File: src/rtl/exp_decay_pkg.sv
// exp_decay_pkg: shared constants for the exponential decay lookup
package exp_decay_pkg;
  localparam int EXP_DECAY_W = 8;
  localparam int EXP_DECAY_HALF_LIFE = 32;
  localparam logic [EXP_DECAY_W-1:0] EXP_DECAY_MAX = 8'hFF;
endpackage

File: src/rtl/eight_bit_exp_decay_lookup_if.sv
// eight_bit_exp_decay_lookup_if: phase-in / amplitude-out bus
//   din  : linear phase, 0 = start of decay, 255 = end
//   dout : decayed amplitude, 255 = full scale
//   master drives din, slave (the lookup) drives dout
interface eight_bit_exp_decay_lookup_if
  import exp_decay_pkg::*;
();
  logic [EXP_DECAY_W-1:0] din;
  logic [EXP_DECAY_W-1:0] dout;
  modport master (output din, input dout);
  modport slave (input din, output dout);
endinterface

File: src/rtl/exp_decay_rom.sv
// exp_decay_rom: fixed table min(255, floor(256 * 2^(-x/32))), with 255 -> 0
//   din       : linear phase
//   table_out : decayed amplitude, combinational
module exp_decay_rom
  import exp_decay_pkg::*;
(
  input  logic [EXP_DECAY_W-1:0] din,
  output logic [EXP_DECAY_W-1:0] table_out
);
  // Each 32-entry block is the previous block halved (one half-life per block).
  always_comb begin
    case (din)
      8'd0:   table_out = EXP_DECAY_MAX; 8'd1:   table_out = 8'd250; 8'd2:   table_out = 8'd245; 8'd3:   table_out = 8'd239;
      8'd4:   table_out = 8'd234; 8'd5:   table_out = 8'd229; 8'd6:   table_out = 8'd224; 8'd7:   table_out = 8'd219;
      8'd8:   table_out = 8'd215; 8'd9:   table_out = 8'd210; 8'd10:  table_out = 8'd206; 8'd11:  table_out = 8'd201;
      8'd12:  table_out = 8'd197; 8'd13:  table_out = 8'd193; 8'd14:  table_out = 8'd189; 8'd15:  table_out = 8'd184;
      8'd16:  table_out = 8'd181; 8'd17:  table_out = 8'd177; 8'd18:  table_out = 8'd173; 8'd19:  table_out = 8'd169;
      8'd20:  table_out = 8'd165; 8'd21:  table_out = 8'd162; 8'd22:  table_out = 8'd158; 8'd23:  table_out = 8'd155;
      8'd24:  table_out = 8'd152; 8'd25:  table_out = 8'd148; 8'd26:  table_out = 8'd145; 8'd27:  table_out = 8'd142;
      8'd28:  table_out = 8'd139; 8'd29:  table_out = 8'd136; 8'd30:  table_out = 8'd133; 8'd31:  table_out = 8'd130;
      8'd32:  table_out = 8'd128; 8'd33:  table_out = 8'd125; 8'd34:  table_out = 8'd122; 8'd35:  table_out = 8'd119;
      8'd36:  table_out = 8'd117; 8'd37:  table_out = 8'd114; 8'd38:  table_out = 8'd112; 8'd39:  table_out = 8'd109;
      8'd40:  table_out = 8'd107; 8'd41:  table_out = 8'd105; 8'd42:  table_out = 8'd103; 8'd43:  table_out = 8'd100;
      8'd44:  table_out = 8'd98;  8'd45:  table_out = 8'd96;  8'd46:  table_out = 8'd94;  8'd47:  table_out = 8'd92;
      8'd48:  table_out = 8'd90;  8'd49:  table_out = 8'd88;  8'd50:  table_out = 8'd86;  8'd51:  table_out = 8'd84;
      8'd52:  table_out = 8'd82;  8'd53:  table_out = 8'd81;  8'd54:  table_out = 8'd79;  8'd55:  table_out = 8'd77;
      8'd56:  table_out = 8'd76;  8'd57:  table_out = 8'd74;  8'd58:  table_out = 8'd72;  8'd59:  table_out = 8'd71;
      8'd60:  table_out = 8'd69;  8'd61:  table_out = 8'd68;  8'd62:  table_out = 8'd66;  8'd63:  table_out = 8'd65;
      8'd64:  table_out = 8'd64;  8'd65:  table_out = 8'd62;  8'd66:  table_out = 8'd61;  8'd67:  table_out = 8'd59;
      8'd68:  table_out = 8'd58;  8'd69:  table_out = 8'd57;  8'd70:  table_out = 8'd56;  8'd71:  table_out = 8'd54;
      8'd72:  table_out = 8'd53;  8'd73:  table_out = 8'd52;  8'd74:  table_out = 8'd51;  8'd75:  table_out = 8'd50;
      8'd76:  table_out = 8'd49;  8'd77:  table_out = 8'd48;  8'd78:  table_out = 8'd47;  8'd79:  table_out = 8'd46;
      8'd80:  table_out = 8'd45;  8'd81:  table_out = 8'd44;  8'd82:  table_out = 8'd43;  8'd83:  table_out = 8'd42;
      8'd84:  table_out = 8'd41;  8'd85:  table_out = 8'd40;  8'd86:  table_out = 8'd39;  8'd87:  table_out = 8'd38;
      8'd88:  table_out = 8'd38;  8'd89:  table_out = 8'd37;  8'd90:  table_out = 8'd36;  8'd91:  table_out = 8'd35;
      8'd92:  table_out = 8'd34;  8'd93:  table_out = 8'd34;  8'd94:  table_out = 8'd33;  8'd95:  table_out = 8'd32;
      8'd96:  table_out = 8'd32;  8'd97:  table_out = 8'd31;  8'd98:  table_out = 8'd30;  8'd99:  table_out = 8'd29;
      8'd100: table_out = 8'd29;  8'd101: table_out = 8'd28;  8'd102: table_out = 8'd28;  8'd103: table_out = 8'd27;
      8'd104: table_out = 8'd26;  8'd105: table_out = 8'd26;  8'd106: table_out = 8'd25;  8'd107: table_out = 8'd25;
      8'd108: table_out = 8'd24;  8'd109: table_out = 8'd24;  8'd110: table_out = 8'd23;  8'd111: table_out = 8'd23;
      8'd112: table_out = 8'd22;  8'd113: table_out = 8'd22;  8'd114: table_out = 8'd21;  8'd115: table_out = 8'd21;
      8'd116: table_out = 8'd20;  8'd117: table_out = 8'd20;  8'd118: table_out = 8'd19;  8'd119: table_out = 8'd19;
      8'd120: table_out = 8'd19;  8'd121: table_out = 8'd18;  8'd122: table_out = 8'd18;  8'd123: table_out = 8'd17;
      8'd124: table_out = 8'd17;  8'd125: table_out = 8'd17;  8'd126: table_out = 8'd16;  8'd127: table_out = 8'd16;
      8'd128: table_out = 8'd16;  8'd129: table_out = 8'd15;  8'd130: table_out = 8'd15;  8'd131: table_out = 8'd14;
      8'd132: table_out = 8'd14;  8'd133: table_out = 8'd14;  8'd134: table_out = 8'd14;  8'd135: table_out = 8'd13;
      8'd136: table_out = 8'd13;  8'd137: table_out = 8'd13;  8'd138: table_out = 8'd12;  8'd139: table_out = 8'd12;
      8'd140: table_out = 8'd12;  8'd141: table_out = 8'd12;  8'd142: table_out = 8'd11;  8'd143: table_out = 8'd11;
      8'd144: table_out = 8'd11;  8'd145: table_out = 8'd11;  8'd146: table_out = 8'd10;  8'd147: table_out = 8'd10;
      8'd148: table_out = 8'd10;  8'd149: table_out = 8'd10;  8'd150: table_out = 8'd9;   8'd151: table_out = 8'd9;
      8'd152: table_out = 8'd9;   8'd153: table_out = 8'd9;   8'd154: table_out = 8'd9;   8'd155: table_out = 8'd8;
      8'd156: table_out = 8'd8;   8'd157: table_out = 8'd8;   8'd158: table_out = 8'd8;   8'd159: table_out = 8'd8;
      8'd160: table_out = 8'd8;   8'd161: table_out = 8'd7;   8'd162: table_out = 8'd7;   8'd163: table_out = 8'd7;
      8'd164: table_out = 8'd7;   8'd165: table_out = 8'd7;   8'd166: table_out = 8'd7;   8'd167: table_out = 8'd6;
      8'd168: table_out = 8'd6;   8'd169: table_out = 8'd6;   8'd170: table_out = 8'd6;   8'd171: table_out = 8'd6;
      8'd172: table_out = 8'd6;   8'd173: table_out = 8'd6;   8'd174: table_out = 8'd5;   8'd175: table_out = 8'd5;
      8'd176: table_out = 8'd5;   8'd177: table_out = 8'd5;   8'd178: table_out = 8'd5;   8'd179: table_out = 8'd5;
      8'd180: table_out = 8'd5;   8'd181: table_out = 8'd5;   8'd182: table_out = 8'd4;   8'd183: table_out = 8'd4;
      8'd184: table_out = 8'd4;   8'd185: table_out = 8'd4;   8'd186: table_out = 8'd4;   8'd187: table_out = 8'd4;
      8'd188: table_out = 8'd4;   8'd189: table_out = 8'd4;   8'd190: table_out = 8'd4;   8'd191: table_out = 8'd4;
      8'd192: table_out = 8'd4;   8'd193: table_out = 8'd3;   8'd194: table_out = 8'd3;   8'd195: table_out = 8'd3;
      8'd196: table_out = 8'd3;   8'd197: table_out = 8'd3;   8'd198: table_out = 8'd3;   8'd199: table_out = 8'd3;
      8'd200: table_out = 8'd3;   8'd201: table_out = 8'd3;   8'd202: table_out = 8'd3;   8'd203: table_out = 8'd3;
      8'd204: table_out = 8'd3;   8'd205: table_out = 8'd3;   8'd206: table_out = 8'd2;   8'd207: table_out = 8'd2;
      8'd208: table_out = 8'd2;   8'd209: table_out = 8'd2;   8'd210: table_out = 8'd2;   8'd211: table_out = 8'd2;
      8'd212: table_out = 8'd2;   8'd213: table_out = 8'd2;   8'd214: table_out = 8'd2;   8'd215: table_out = 8'd2;
      8'd216: table_out = 8'd2;   8'd217: table_out = 8'd2;   8'd218: table_out = 8'd2;   8'd219: table_out = 8'd2;
      8'd220: table_out = 8'd2;   8'd221: table_out = 8'd2;   8'd222: table_out = 8'd2;   8'd223: table_out = 8'd2;
      8'd224: table_out = 8'd2;   8'd225: table_out = 8'd1;   8'd226: table_out = 8'd1;   8'd227: table_out = 8'd1;
      8'd228: table_out = 8'd1;   8'd229: table_out = 8'd1;   8'd230: table_out = 8'd1;   8'd231: table_out = 8'd1;
      8'd232: table_out = 8'd1;   8'd233: table_out = 8'd1;   8'd234: table_out = 8'd1;   8'd235: table_out = 8'd1;
      8'd236: table_out = 8'd1;   8'd237: table_out = 8'd1;   8'd238: table_out = 8'd1;   8'd239: table_out = 8'd1;
      8'd240: table_out = 8'd1;   8'd241: table_out = 8'd1;   8'd242: table_out = 8'd1;   8'd243: table_out = 8'd1;
      8'd244: table_out = 8'd1;   8'd245: table_out = 8'd1;   8'd246: table_out = 8'd1;   8'd247: table_out = 8'd1;
      8'd248: table_out = 8'd1;   8'd249: table_out = 8'd1;   8'd250: table_out = 8'd1;   8'd251: table_out = 8'd1;
      8'd252: table_out = 8'd1;   8'd253: table_out = 8'd1;   8'd254: table_out = 8'd1;
      // Forced to silence so a release always ends at zero.
      8'd255: table_out = 8'd0;
      default: table_out = '0;
    endcase
  end
endmodule

File: src/rtl/eight_bit_exp_decay_lookup.sv
// eight_bit_exp_decay_lookup: 8-bit linear phase to exponentially decaying amplitude
//   clk : sample-rate clock
//   rst : asynchronous active-low reset
//   bus : slave side, din = phase in, dout = amplitude out
//   EXP_DECAY_OUT_REG_EN defined: dout registered, 1-cycle latency, reset to 0
//   EXP_DECAY_OUT_REG_EN undefined: dout combinational, clk/rst unused
module eight_bit_exp_decay_lookup
  import exp_decay_pkg::*;
(
  input logic clk,
  input logic rst,
  eight_bit_exp_decay_lookup_if.slave bus
);
  logic [EXP_DECAY_W-1:0] table_out;
  exp_decay_rom u_rom (.din(bus.din), .table_out(table_out));
`ifdef EXP_DECAY_OUT_REG_EN
  always_ff @(posedge clk or negedge rst)
    if (!rst) bus.dout <= '0;
    else bus.dout <= table_out;
`else
  logic unused_clk_rst;
  assign unused_clk_rst = clk & rst;
  assign bus.dout = table_out;
`endif
endmodule

File: src/flat_wrapper.sv
// flat-port wrapper written by rule: the top's interface ports become plain ports
module eight_bit_exp_decay_lookup_flat import exp_decay_pkg::*;
  (clk, rst, bus_din, bus_dout);
  eight_bit_exp_decay_lookup_if bus_i ();
  input logic clk;
  input logic rst;
  input wire logic [$bits(bus_i.din)-1:0] bus_din;
  output wire logic [$bits(bus_i.dout)-1:0] bus_dout;
  assign bus_i.din = bus_din;
  assign bus_dout = bus_i.dout;
  eight_bit_exp_decay_lookup u_core (.clk(clk), .rst(rst), .bus(bus_i));
endmodule
File: config.mk
export PLATFORM = asap7
export DESIGN_NAME = eight_bit_exp_decay_lookup_flat
export DESIGN_NICKNAME = d
export VERILOG_FILES = /design/src/rtl/exp_decay_pkg.sv /design/src/rtl/eight_bit_exp_decay_lookup_if.sv /design/src/rtl/exp_decay_rom.sv /design/src/rtl/eight_bit_exp_decay_lookup.sv /design/src/flat_wrapper.sv
export SDC_FILE = /design/constraint.sdc
export NUM_CORES = 1
export LEC_CHECK = 0
export ABC_AREA = 1
export BUFFER_PORTS_ARGS = -buffer_cell BUFx2_ASAP7_75t_R
export CAP_MARGIN = 0
export CORE_UTILIZATION = 35
export CORNER = TC
export DETAILED_ROUTE_END_ITERATION = 8
export PLACE_DENSITY = 0.64
export SYNTH_ARGS = -nofsm -noshare
export SYNTH_HDL_FRONTEND = slang
export SYNTH_SLANG_ARGS = --single-unit
File: constraint.sdc
# times in ps, capacitances in fF
create_clock -name vclk -period 440
set_clock_uncertainty 10 [all_clocks]
set_input_delay 110 -clock vclk [all_inputs]
set_output_delay 110 -clock vclk [all_outputs]
set_load 0.5 [all_outputs]
### After elaboration in Yosys (flattened, before gate mapping)

Memory sizes are Yosys's and may differ from the RTL's.
Index checks and enable logic that the tools add are counted.

* bits in registers: 0
* latch bits: 0
* RAM bits: 0
* ROM bits: 2048
* input port bits: 10
* word-level logic and storage cells: 1
* memories kept: 1

* add/subtract/negate cells: 0
* $mul: 0
* div/mod/pow operators: 0
* order comparisons: 0
* equality and inequality tests: 0
* shifts and indexed selects: 0
* muxes and demuxes: 0
* bitwise operators: 0
* reductions and logical operators: 0

Memories
* (no name shown): words 256, width 8, read ports 1, clocked after memory_dff 0, write ports 0, line exp_decay_rom.sv:12 `case (din)`

### Logic depth before layout (Yosys ltp)

Gate-level depths: netlist of the first run.
An unclocked memory read counts as a cell.

* depth in word-level cells: 1
* mapped depth: 10
* mapped depth without buffers: 9

### Worst setup path before layout of the first run

No wires, ideal clock.

* path type: input-to-output
* from: input port bus_din[4]
* to: output port bus_dout[1]
* data arrival time: 274.8 ps
* data required time: 320.0 ps
* path slack: 45.2 ps
* stages: 9
* path buffers: 2
* path through: BUFx6f -> INVx1 -> BUFx6f -> NAND2x2 -> XOR2x1 -> NAND2x1 -> OAI21x1 -> AOI21x1 -> NAND2x1

* longest elaborated chain between the ends: 1

Ends and longest elaborated chain
* start, declared: line flat_wrapper.sv:7 `input wire logic [$bits(bus_i.din)-1:0] bus_din;`
* memory read (256 x 8 bit)
* end, declared: line flat_wrapper.sv:8 `output wire logic [$bits(bus_i.dout)-1:0] bus_dout;`

Every way passes these cells.

### Final worst setup path of the first run

* from: input port bus_din[4]
* to: output port bus_dout[3]

Same word-level chain as after synthesis.

==> run metrics, run 1 <==
vias in the first global route=1156; Nets=195; Syn Nets=163; Syn Std Cell Area=15.51 um2; Finished Layout Cells=231; footprint of the multi-input gates=13.34 um2; Worst-Margin Slew=75.42 ps; DRT iter0 DRCs=31; Critical Path Fanout Max=7; grt ovf=0; Hold-fix buffers, CTS=0; gpl congestion=0.5250; # IOs=18; Synth Instances=153; synth cell count leaders=AOI21x1 (27), OAI21x1 (27), NAND2x1 (19); Final Core Density=0.4512; WS Path Type=input pin to output pin; Reg area=0 um2; largest area contributor in the synthesized netlist=AOI21x1; Power Density=2317 nW/um2; first-pass GRT wire length=489 um; Int Pwr=0.01858 mW; Crit-path slowest cell=BUFx3; Comb pwr share=1.000; max_cap viols=0; Peak VDD IR=316.8 uV; fin crit share=0.9705; Vias=1308; Worst Hold Class=input pin to output pin; syn_area_per_cell=0.1014 um2; Setup crit end kind=output pin; Layout area overhead=24.16%; WP data required=320 ps; CP arrival=307 ps; full die area=74.94 um2; row cnt=24; drt drc=0; RSZ-0062 raised after global routing=false; Via-to-Cell Ratio=5.662; status=completed; relative slew slack=0.7643; fillers=257; Initial DRT Pass Iterations=3; Hold Fails Final Rpt=0; minimum clock period=427.0 ps; Cell Chain, Critical Path=BUFx2, INVx1, BUFx3, AOI21x1, AOI21x1, NOR2x1, AOI21x1, OAI21x1, BUFx2; core area=42.69 um2; ant diodes=0; most frequent CP cell=AOI21x1; largest net degree at the start of global routing=11; Avg WL per Cell=1.229 um; Synth Warn #=1; hpwl dp=250.6 um; Leak=14.54 nW; Placed Cells=228; f_max=2.342 GHz; initial core utilization=0.3634; count of cell types in the netlist=25; crit path launch type=input pin; Port Buffers=16; CP Buf/Inv Count=4; Die Height=8.657 um; drt total wl=284 um; fraction of power spent switching nets=0.5832; clock power share=0; top cell type's share of synthesized area=0.2030; P_sw=0.02603 mW; Max stage delay on crit path=39 ps; Largest delay share family, worst path=buffers and inverters; fraction of layout cells with a size suffix above 1=0.3169; post-route ant nets=0; FFs & Latches=0; # setup viols final=0; clock buffers=0; sequential share of power=0; max-slew violation count=0; ranking of synthesized cells by area=AOI21x1 (20%), OAI21x1 (20%), NAND2x1 (11%); post-synthesis sequential area ratio=0; Die X=8.657 um; total track usage=0.04641
[area by class of cell]
| type | count | share of cell area |
|---|---|---|
| multi-input cells | 123 | 0.6927 |
| repair buffers | 41 | 0.1893 |
| well taps | 48 | 0.07267 |
| inverters | 19 | 0.04542 |
[worst paths after layout]
| path | startpoint | end | cells past startpoint |
|---|---|---|---|
| worst max-delay path | bus_din[4] | bus_dout[3] | 9 |
| worst min-delay path | bus_din[7] | bus_dout[5] | 3 |
[metrics by stage]
stage	TNS [ps]	hold WS [ps]	total power [mW]	instance area [um2]	setup slack (ps)
floorplan	0	242.3	0.03524	15.51	45.22
global placement	-7.968	263.6	0.04372	18.87	-3.389
detailed placement	-10.90	263.4	0.04394	18.87	-4.125
CTS	0	263.7	0.04402	18.88	2.744
global route	0	265.3	0.04699	19.26	3.014
finish	0	263.2	0.04462	19.26	12.99
[power groups by stage]
stage | Combinational, mW | Sequential (mW) | Clock, mW
finish | 0.0446 | 0 | 0
global route | 0.0470 | 0 | 0
CTS | 0.0440 | 0 | 0
detailed placement | 0.0439 | 0 | 0
global placement | 0.0437 | 0 | 0
floorplan | 0.0352 | 0 | 0
[layout by cell type (no fill, tap or decap)]
cell type / Yosys / layout
AND2x2: 4 / 4
XOR2x1: 1 / 1
NOR2x2: 2 / 2
AOI21x1: 27 / 27
NOR3x1: 1 / 1
AO21x1: 6 / 6
NOR2x1: 18 / 18
AND3x1: 3 / 3
BUFx2: 2 / 14
OR2x2: 1 / 1
BUFx4f: 0 / 1
AND2x4: 2 / 2
NAND2x1: 19 / 18
OR3x1: 1 / 1
OAI21x1: 27 / 27
INVx3: 1 / 1
AO22x1: 1 / 1
BUFx6f: 4 / 4
INVx2: 0 / 1
NAND3x1: 4 / 4
INVx1: 18 / 17
OA21x2: 3 / 3
OAI22x1: 1 / 1
BUFx3: 3 / 22
NAND2x2: 2 / 3
[tightest hold or removal path: stages]
cell	delay, ps
BUFx2	24
AOI21x1	11
BUFx2	17
[repair_timing]
| action | 4_1_cts | 5_1_grt |
|---|---|---|
| setup buffers | 0 | 2 |
| gates cloned | 0 | 1 |
| setup endpoints to repair | 4 | 4 |
| endpoints found under the hold margin | 0 | 0 |
| pin swaps | 1 | 2 |
| gates resized for setup | 1 | 5 |
[cells by family (layout without fill, tap and decap cells)]
logic type / Yosys count / in the layout / synth area share
compound gates: 65 / 65 / 0.4774
simple gates: 57 / 57 / 0.3675
buf+inv: 30 / 60 / 0.1438
xor+xnor: 1 / 1 / 0.01128
[metal layers]
layer,share of wire,GRT usage,vias up,routed length [um]
M7,0,0,-,0
M6,0,0,0,0
M5,0.0070,0.002281,0,2
M4,0.053,0.004355,3,15
M3,0.49,0.09186,39,139
M2,0.45,0.1226,701,127
M1,-,-,565,-
Power figures use the tool's default switching activity.
==> inputs of run 2 (changes only) <==
--- a/config.mk
+++ b/config.mk
@@ -8,10 +8,12 @@
 export ABC_AREA = 1
 export BUFFER_PORTS_ARGS = -buffer_cell BUFx2_ASAP7_75t_R
 export CAP_MARGIN = 0
+export CORE_ASPECT_RATIO = 0.7
 export CORE_UTILIZATION = 35
 export CORNER = TC
 export DETAILED_ROUTE_END_ITERATION = 8
 export PLACE_DENSITY = 0.64
+export SLEW_MARGIN = 20
 export SYNTH_ARGS = -nofsm -noshare
 export SYNTH_HDL_FRONTEND = slang
 export SYNTH_SLANG_ARGS = --single-unit
==> constraint.sdc (replaced) <==
# times in ps, capacitances in fF
create_clock -name vclk -period 440
set_clock_uncertainty 10 [all_clocks]
set_input_delay 22 -clock vclk [all_inputs]
set_output_delay 22 -clock vclk [all_outputs]
set_load 0.5 [all_outputs]
==> run 2 against run 1 <==
Effect of this change:
- die area grew 0.57%
- routed wire length shrank 0.35%
- final cell count shrank 14%
- clock-buffer cell count is the same
- non-clock buffer count shrank 25
- setup slack gained 87 ps
- sequential share of layout area is the same
- global-route usage is essentially flat
- first-iteration DRC count shrank 3.2%
- power shrank 14%
- core utilization shrank 6.4 points
- largest cell class unchanged
- largest power group unchanged
==> run metrics, run 2 (synthesis gave the netlist of run 1 again) <==
M4 Wirelength=20 um (was 15 um); # IOs=18 (unchanged); fin crit share=0.7729 (was 0.9705); Worst-Margin Slew=144.6 ps (was 75.42 ps); max_cap viols=0 (unchanged); minimum clock period=340.1 ps (was 427.0 ps); status=completed (unchanged); Setup crit end kind=output pin (unchanged); TNS Setup=0 ps (unchanged); setup bufs post-CTS=0 (unchanged); Peak VDD IR=338.2 uV (was 316.8 uV); commonest non-fill, non-tap cells in the layout=OAI21x1 (27), AOI21x1 (27), NAND2x1 (19) (was OAI21x1 (27), AOI21x1 (27), BUFx3 (22)); post-route ant nets=0 (unchanged); Final Core Density=0.3870 (was 0.4512); RSZ-0062 raised after global routing=false (unchanged); Port Buffers=16 (unchanged); Die X=9.957 um (was 8.657 um); Leak=11.19 nW (was 14.54 nW); Hold-fix buffers, CTS=0 (unchanged); cts repair resizes=0 (was 1); Layout area overhead=6.204% (was 24.16%); full die area=75.37 um2 (was 74.94 um2); hold wc startpoint=bus_din[7] (unchanged); Die Height=7.570 um (was 8.657 um); vias in the first global route=1165 (was 1156); Initial DRT Pass Iterations=2 (was 3); Via-to-Cell Ratio=6.409 (was 5.662); Reg area=0 um2 (unchanged); CP arrival=308 ps (was 307 ps); Vias=1269 (was 1308); Avg WL per Cell=1.429 um (was 1.229 um); hpwl dp=248 um (was 250.6 um); DRT iter0 DRCs=30 (was 31); Finished Layout Cells=198 (was 231); Hold Fails Final Rpt=0 (unchanged); clock buffers=0 (unchanged); gpl congestion=0.5310 (was 0.5250); max-slew violation count=0 (unchanged); Critical Path Fanout Max=12 (was 7); crit path launch type=input pin (unchanged); WP data required=408 ps (was 320 ps); grt ovf=0 (unchanged); Nets=170 (was 195); core area=42.57 um2 (was 42.69 um2); ant diodes=0 (unchanged); relative slew slack=0.5481 (was 0.7643); Worst Hold Class=input pin to output pin (unchanged); fraction of layout cells with a size suffix above 1=0.1962 (was 0.3169); FFs & Latches=0 (unchanged); total track usage=0.04691 (was 0.04641); row cnt=20 (was 24); drt drc=0 (unchanged); f_max=2.940 GHz (was 2.342 GHz); Placed Cells=198 (was 228); WS Path Type=input pin to output pin (unchanged); M2 wire length=137 um (was 127 um); first-pass GRT wire length=491 um (was 489 um); initial core utilization=0.3644 (was 0.3634); M3 Wirelength=114 um (was 139 um); largest net degree at the start of global routing=14 (was 11); footprint of the multi-input gates=13.28 um2 (was 13.34 um2); Power Density=2336 nW/um2 (was 2317 nW/um2); fillers=235 (was 257); start point of the critical path=bus_din[3] (was bus_din[4]); # setup viols final=0 (unchanged); drt total wl=283 um (was 284 um)
## run 2: area by class of cell
cell class	count	share of cell area
inverters	19	0.05221
well taps	40	0.07080
multi-input cells	123	0.8062
repair buffers	16	0.07080
## run 2: power breakdown
part           total (mW)  leakage [nW]  switching, mW  internal, mW
registers               0             0              0             0
clock network           0             0              0             0
logic              0.0385          11.2         0.0249        0.0136
## run 2: final timing paths
kind,cells after the start,to
setup / recovery,11,bus_dout[1]
hold / removal,3,bus_dout[5]
## run 2: per-stage QoR
stage | instance area, um2 | setup slack (ps) | hold WS, ps | total power, mW
2_1_floorplan | 15.51 | 221.2 | 66.29 | 0.03524
3_3_place_gp | 16.48 | 99.24 | 87.67 | 0.03850
3_5_place_dp | 16.48 | 98.70 | 87.99 | 0.03861
4_1_cts | 16.48 | 97.93 | 88.00 | 0.03865
5_1_grt | 16.48 | 87.01 | 90.02 | 0.04069
6_report | 16.48 | 99.92 | 87.74 | 0.03848
## run 2: metal layers
layer  share of wire  GRT usage  vias to the layer above
M2              0.48     0.1376                      685
M3              0.40    0.07767                       58
M6                 0          0                        0
M4             0.071   0.002695                       13
M7                 0          0                        -
M5             0.039    0.01031                        0
M1                 -          -                      513
## run 2: critical path: stages
cell     delay [ps]
BUFx2            38
INVx1            65
NOR2x1           42
AOI21x1          17
NAND2x1          22
OAI21x1          17
OAI21x1          17
NOR2x1           21
AOI21x1          17
NAND2x1          10
BUFx2            19
==> inputs of run 3 (changes only) <==
--- a/config.mk
+++ b/config.mk
@@ -5,14 +5,14 @@
 export SDC_FILE = /design/constraint.sdc
 export NUM_CORES = 1
 export LEC_CHECK = 0
-export ABC_AREA = 1
+export ABC_AREA = 0
 export BUFFER_PORTS_ARGS = -buffer_cell BUFx2_ASAP7_75t_R
 export CAP_MARGIN = 0
 export CORE_ASPECT_RATIO = 0.7
 export CORE_UTILIZATION = 35
 export CORNER = TC
 export DETAILED_ROUTE_END_ITERATION = 8
-export PLACE_DENSITY = 0.64
+export PLACE_DENSITY = 0.66
 export SLEW_MARGIN = 20
 export SYNTH_ARGS = -nofsm -noshare
 export SYNTH_HDL_FRONTEND = slang
==> constraint.sdc (replaced) <==
# times in ps, capacitances in fF
create_clock -name vclk -period 310
set_clock_uncertainty 10 [all_clocks]
set_input_delay 15.5 -clock vclk [all_inputs]
set_output_delay 15.5 -clock vclk [all_outputs]
set_load 0.5 [all_outputs]
==> run 3 against run 2 <==
Effect of this change:
- global-route usage up 1.2 points
- via count up 31%
- critical path depth down 2
- final cell count up 12%
- clock-buffer cell count unchanged
- core utilization up 2.1 points
- non-clock buffer count up 15
==> run metrics, run 3 <==
status=completed (unchanged); Initial DRT Pass Iterations=2 (unchanged); Max stage delay on crit path=37 ps (was 65 ps); Layout area overhead=13.61% (was 6.204%); Final Core Density=0.4079 (was 0.3870); Die X=10.26 um (was 9.957 um); TNS Setup=0 ps (unchanged); fillers=272 (was 235); Cell Chain, Critical Path=BUFx2, BUFx3, NOR2x1, AO221x1, OR2x2, OA211x2, OA211x2, AO21x2, BUFx2 (was BUFx2, INVx1, NOR2x1, AOI21x1, NAND2x1, OAI21x1, OAI21x1, NOR2x1, AOI21x1, NAND2x1, BUFx2); count of cell types in the netlist=33 (was 25); start point of the critical path=bus_din[2] (was bus_din[3]); CP arrival=269 ps (was 308 ps); most common cell in the netlist=AO21x1; placed inst area=18.98 um2 (was 16.48 um2); Hold-fix buffers, CTS=0 (unchanged); f_max=3.395 GHz; post-route ant nets=0 (unchanged); Nets=192 (was 170); P_sw=0.03215 mW (was 0.02492 mW); Worst Hold Class=input pin to output pin (unchanged); FFs & Latches=0 (unchanged); post-synthesis sequential area ratio=0 (unchanged); Int Pwr=0.03330 mW (was 0.01355 mW); vias in the first global route=1402 (was 1165); # setup viols final=0 (unchanged); Synth Warn #=1 (unchanged); Largest delay share family, worst path=compound AO/OA/AOI/OAI gates (was buffers and inverters); ant diodes=0 (unchanged); largest net degree at the start of global routing=18 (was 14); largest area contributor in the synthesized netlist=AO21x1 (was AOI21x1); fin crit share=0.9502; Reg area=0 um2 (unchanged); drt total wl=380 um (was 283 um); WP data required=285 ps (was 408 ps); relative slew slack=0.8206 (was 0.5481); Syn Std Cell Area=16.71 um2 (was 15.51 um2); Avg WL per Cell=1.712 um (was 1.429 um); footprint of the multi-input gates=14.68 um2 (was 13.28 um2); first-pass GRT wire length=640 um (was 491 um); fraction of layout cells with a size suffix above 1=0.4556 (was 0.1962); top sig layer=M5 (unchanged); M4 Wirelength=46 um (was 20 um); hold wc startpoint=bus_din[7] (unchanged); sequential share of power=0 (about the same); grt ovf=0 (unchanged); Syn Nets=177 (was 163); WS Path Type=input pin to output pin (unchanged); Synth Instances=167 (was 153); max_cap viols=0 (unchanged); Hold Fails Final Rpt=0 (unchanged); total track usage=0.05886 (was 0.04691); gpl congestion=0.5496 (was 0.5310); crit path launch type=input pin (unchanged); core area=46.54 um2 (was 42.57 um2); clock power share=0 (about the same); Worst-Margin Slew=57.40 ps (was 144.6 ps); Power Density=3449 nW/um2 (was 2336 nW/um2); hpwl dp=296 um (was 248 um); M2 wire length=166 um (was 137 um); Comb pwr share=1.000 (about the same); Leak=14.28 nW (was 11.19 nW); RSZ-0062 raised after global routing=false (unchanged); full die area=79.82 um2 (was 75.37 um2); Setup crit end kind=output pin (unchanged); minimum clock period=294.5 ps; top cell type's share of synthesized area=0.08901 (was 0.2030); Die Height=7.781 um (was 7.570 um); Final Hold Slack=82.18 ps (was 87.74 ps); Vias=1658 (was 1269); ranking of synthesized cells by area=AO21x1 (8.9%), NAND2x1 (7.9%), OA21x2 (7.3%) (was AOI21x1 (20%), OAI21x1 (20%), NAND2x1 (11%)); syn_area_per_cell=0.1001 um2 (was 0.1014 um2); Via-to-Cell Ratio=7.468 (was 6.409); synth cell count leaders=AO21x1 (17), NAND2x1 (15), AND2x2 (13) (was AOI21x1 (27), OAI21x1 (27), NAND2x1 (19)); M3 Wirelength=163 um (was 114 um); row cnt=21 (was 20); Peak VDD IR=622.8 uV (was 338.2 uV); fraction of power spent switching nets=0.4911 (was 0.6475); commonest non-fill, non-tap cells in the layout=AO21x1 (17), BUFx2 (16), NAND2x1 (15) (was OAI21x1 (27), AOI21x1 (27), NAND2x1 (19)); commonest non-fill, non-tap cell in the layout=AO21x1; initial core utilization=0.3590 (was 0.3644); clock buffers=0 (unchanged); Power Total=0.06546 mW (was 0.03848 mW); drt drc=0 (unchanged); Critical Path Fanout Max=15 (was 12); Crit-path slowest cell=BUFx3 (was INVx1); design area=18.98 um2 (was 16.48 um2); Port Buffers=16 (unchanged); cts repair resizes=0 (unchanged); max-slew violation count=0 (unchanged); CP Buf/Inv Count=3 (unchanged); # IOs=18 (unchanged); setup bufs post-CTS=0 (unchanged); DRT iter0 DRCs=38 (was 30)
run 3: per-layer routing:
metal,track usage,vias up
M5,0.003308,0
M6,0,0
M2,0.1673,892
M1,-,645
M3,0.1053,115
M7,0,-
M4,0.008412,6
run 3: area by class of cell:
cell class,count,area share
inverter,11,0.02535
tap,42,0.06452
multi-input combinational,138,0.7734
timing repair buffer,31,0.1367
run 3: cells by family after synthesis:
| kind of cell | after synthesis | synth area share |
|---|---|---|
| compound gates | 67 | 0.4860 |
| fa+ha+maj | 1 | 0.007853 |
| buf+inv | 29 | 0.1213 |
| xor+xnor | 2 | 0.01920 |
| simple gates | 68 | 0.3656 |
run 3: path summary, 6_finish.rpt:
check	endpoint	cells after the start
min	bus_dout[6]	3
max	bus_dout[4]	9
run 3: per-stage QoR:
step / instances / setup slack (ps)
final: 222 / 15.45
after global routing: 222 / 9.559
after CTS: 222 / 16.20
after detailed placement: 222 / 16.00
after global placement: 222 / 16.90
after floorplan: 167 / 67.29
run 3: power by group through the flow:
stage | clock, mW | sequential (mW) | combinational [mW]
2_1_floorplan | 0 | 0 | 0.0539
3_3_place_gp | 0 | 0 | 0.0648
3_5_place_dp | 0 | 0 | 0.0651
4_1_cts | 0 | 0 | 0.0652
5_1_grt | 0 | 0 | 0.0684
6_report | 0 | 0 | 0.0655
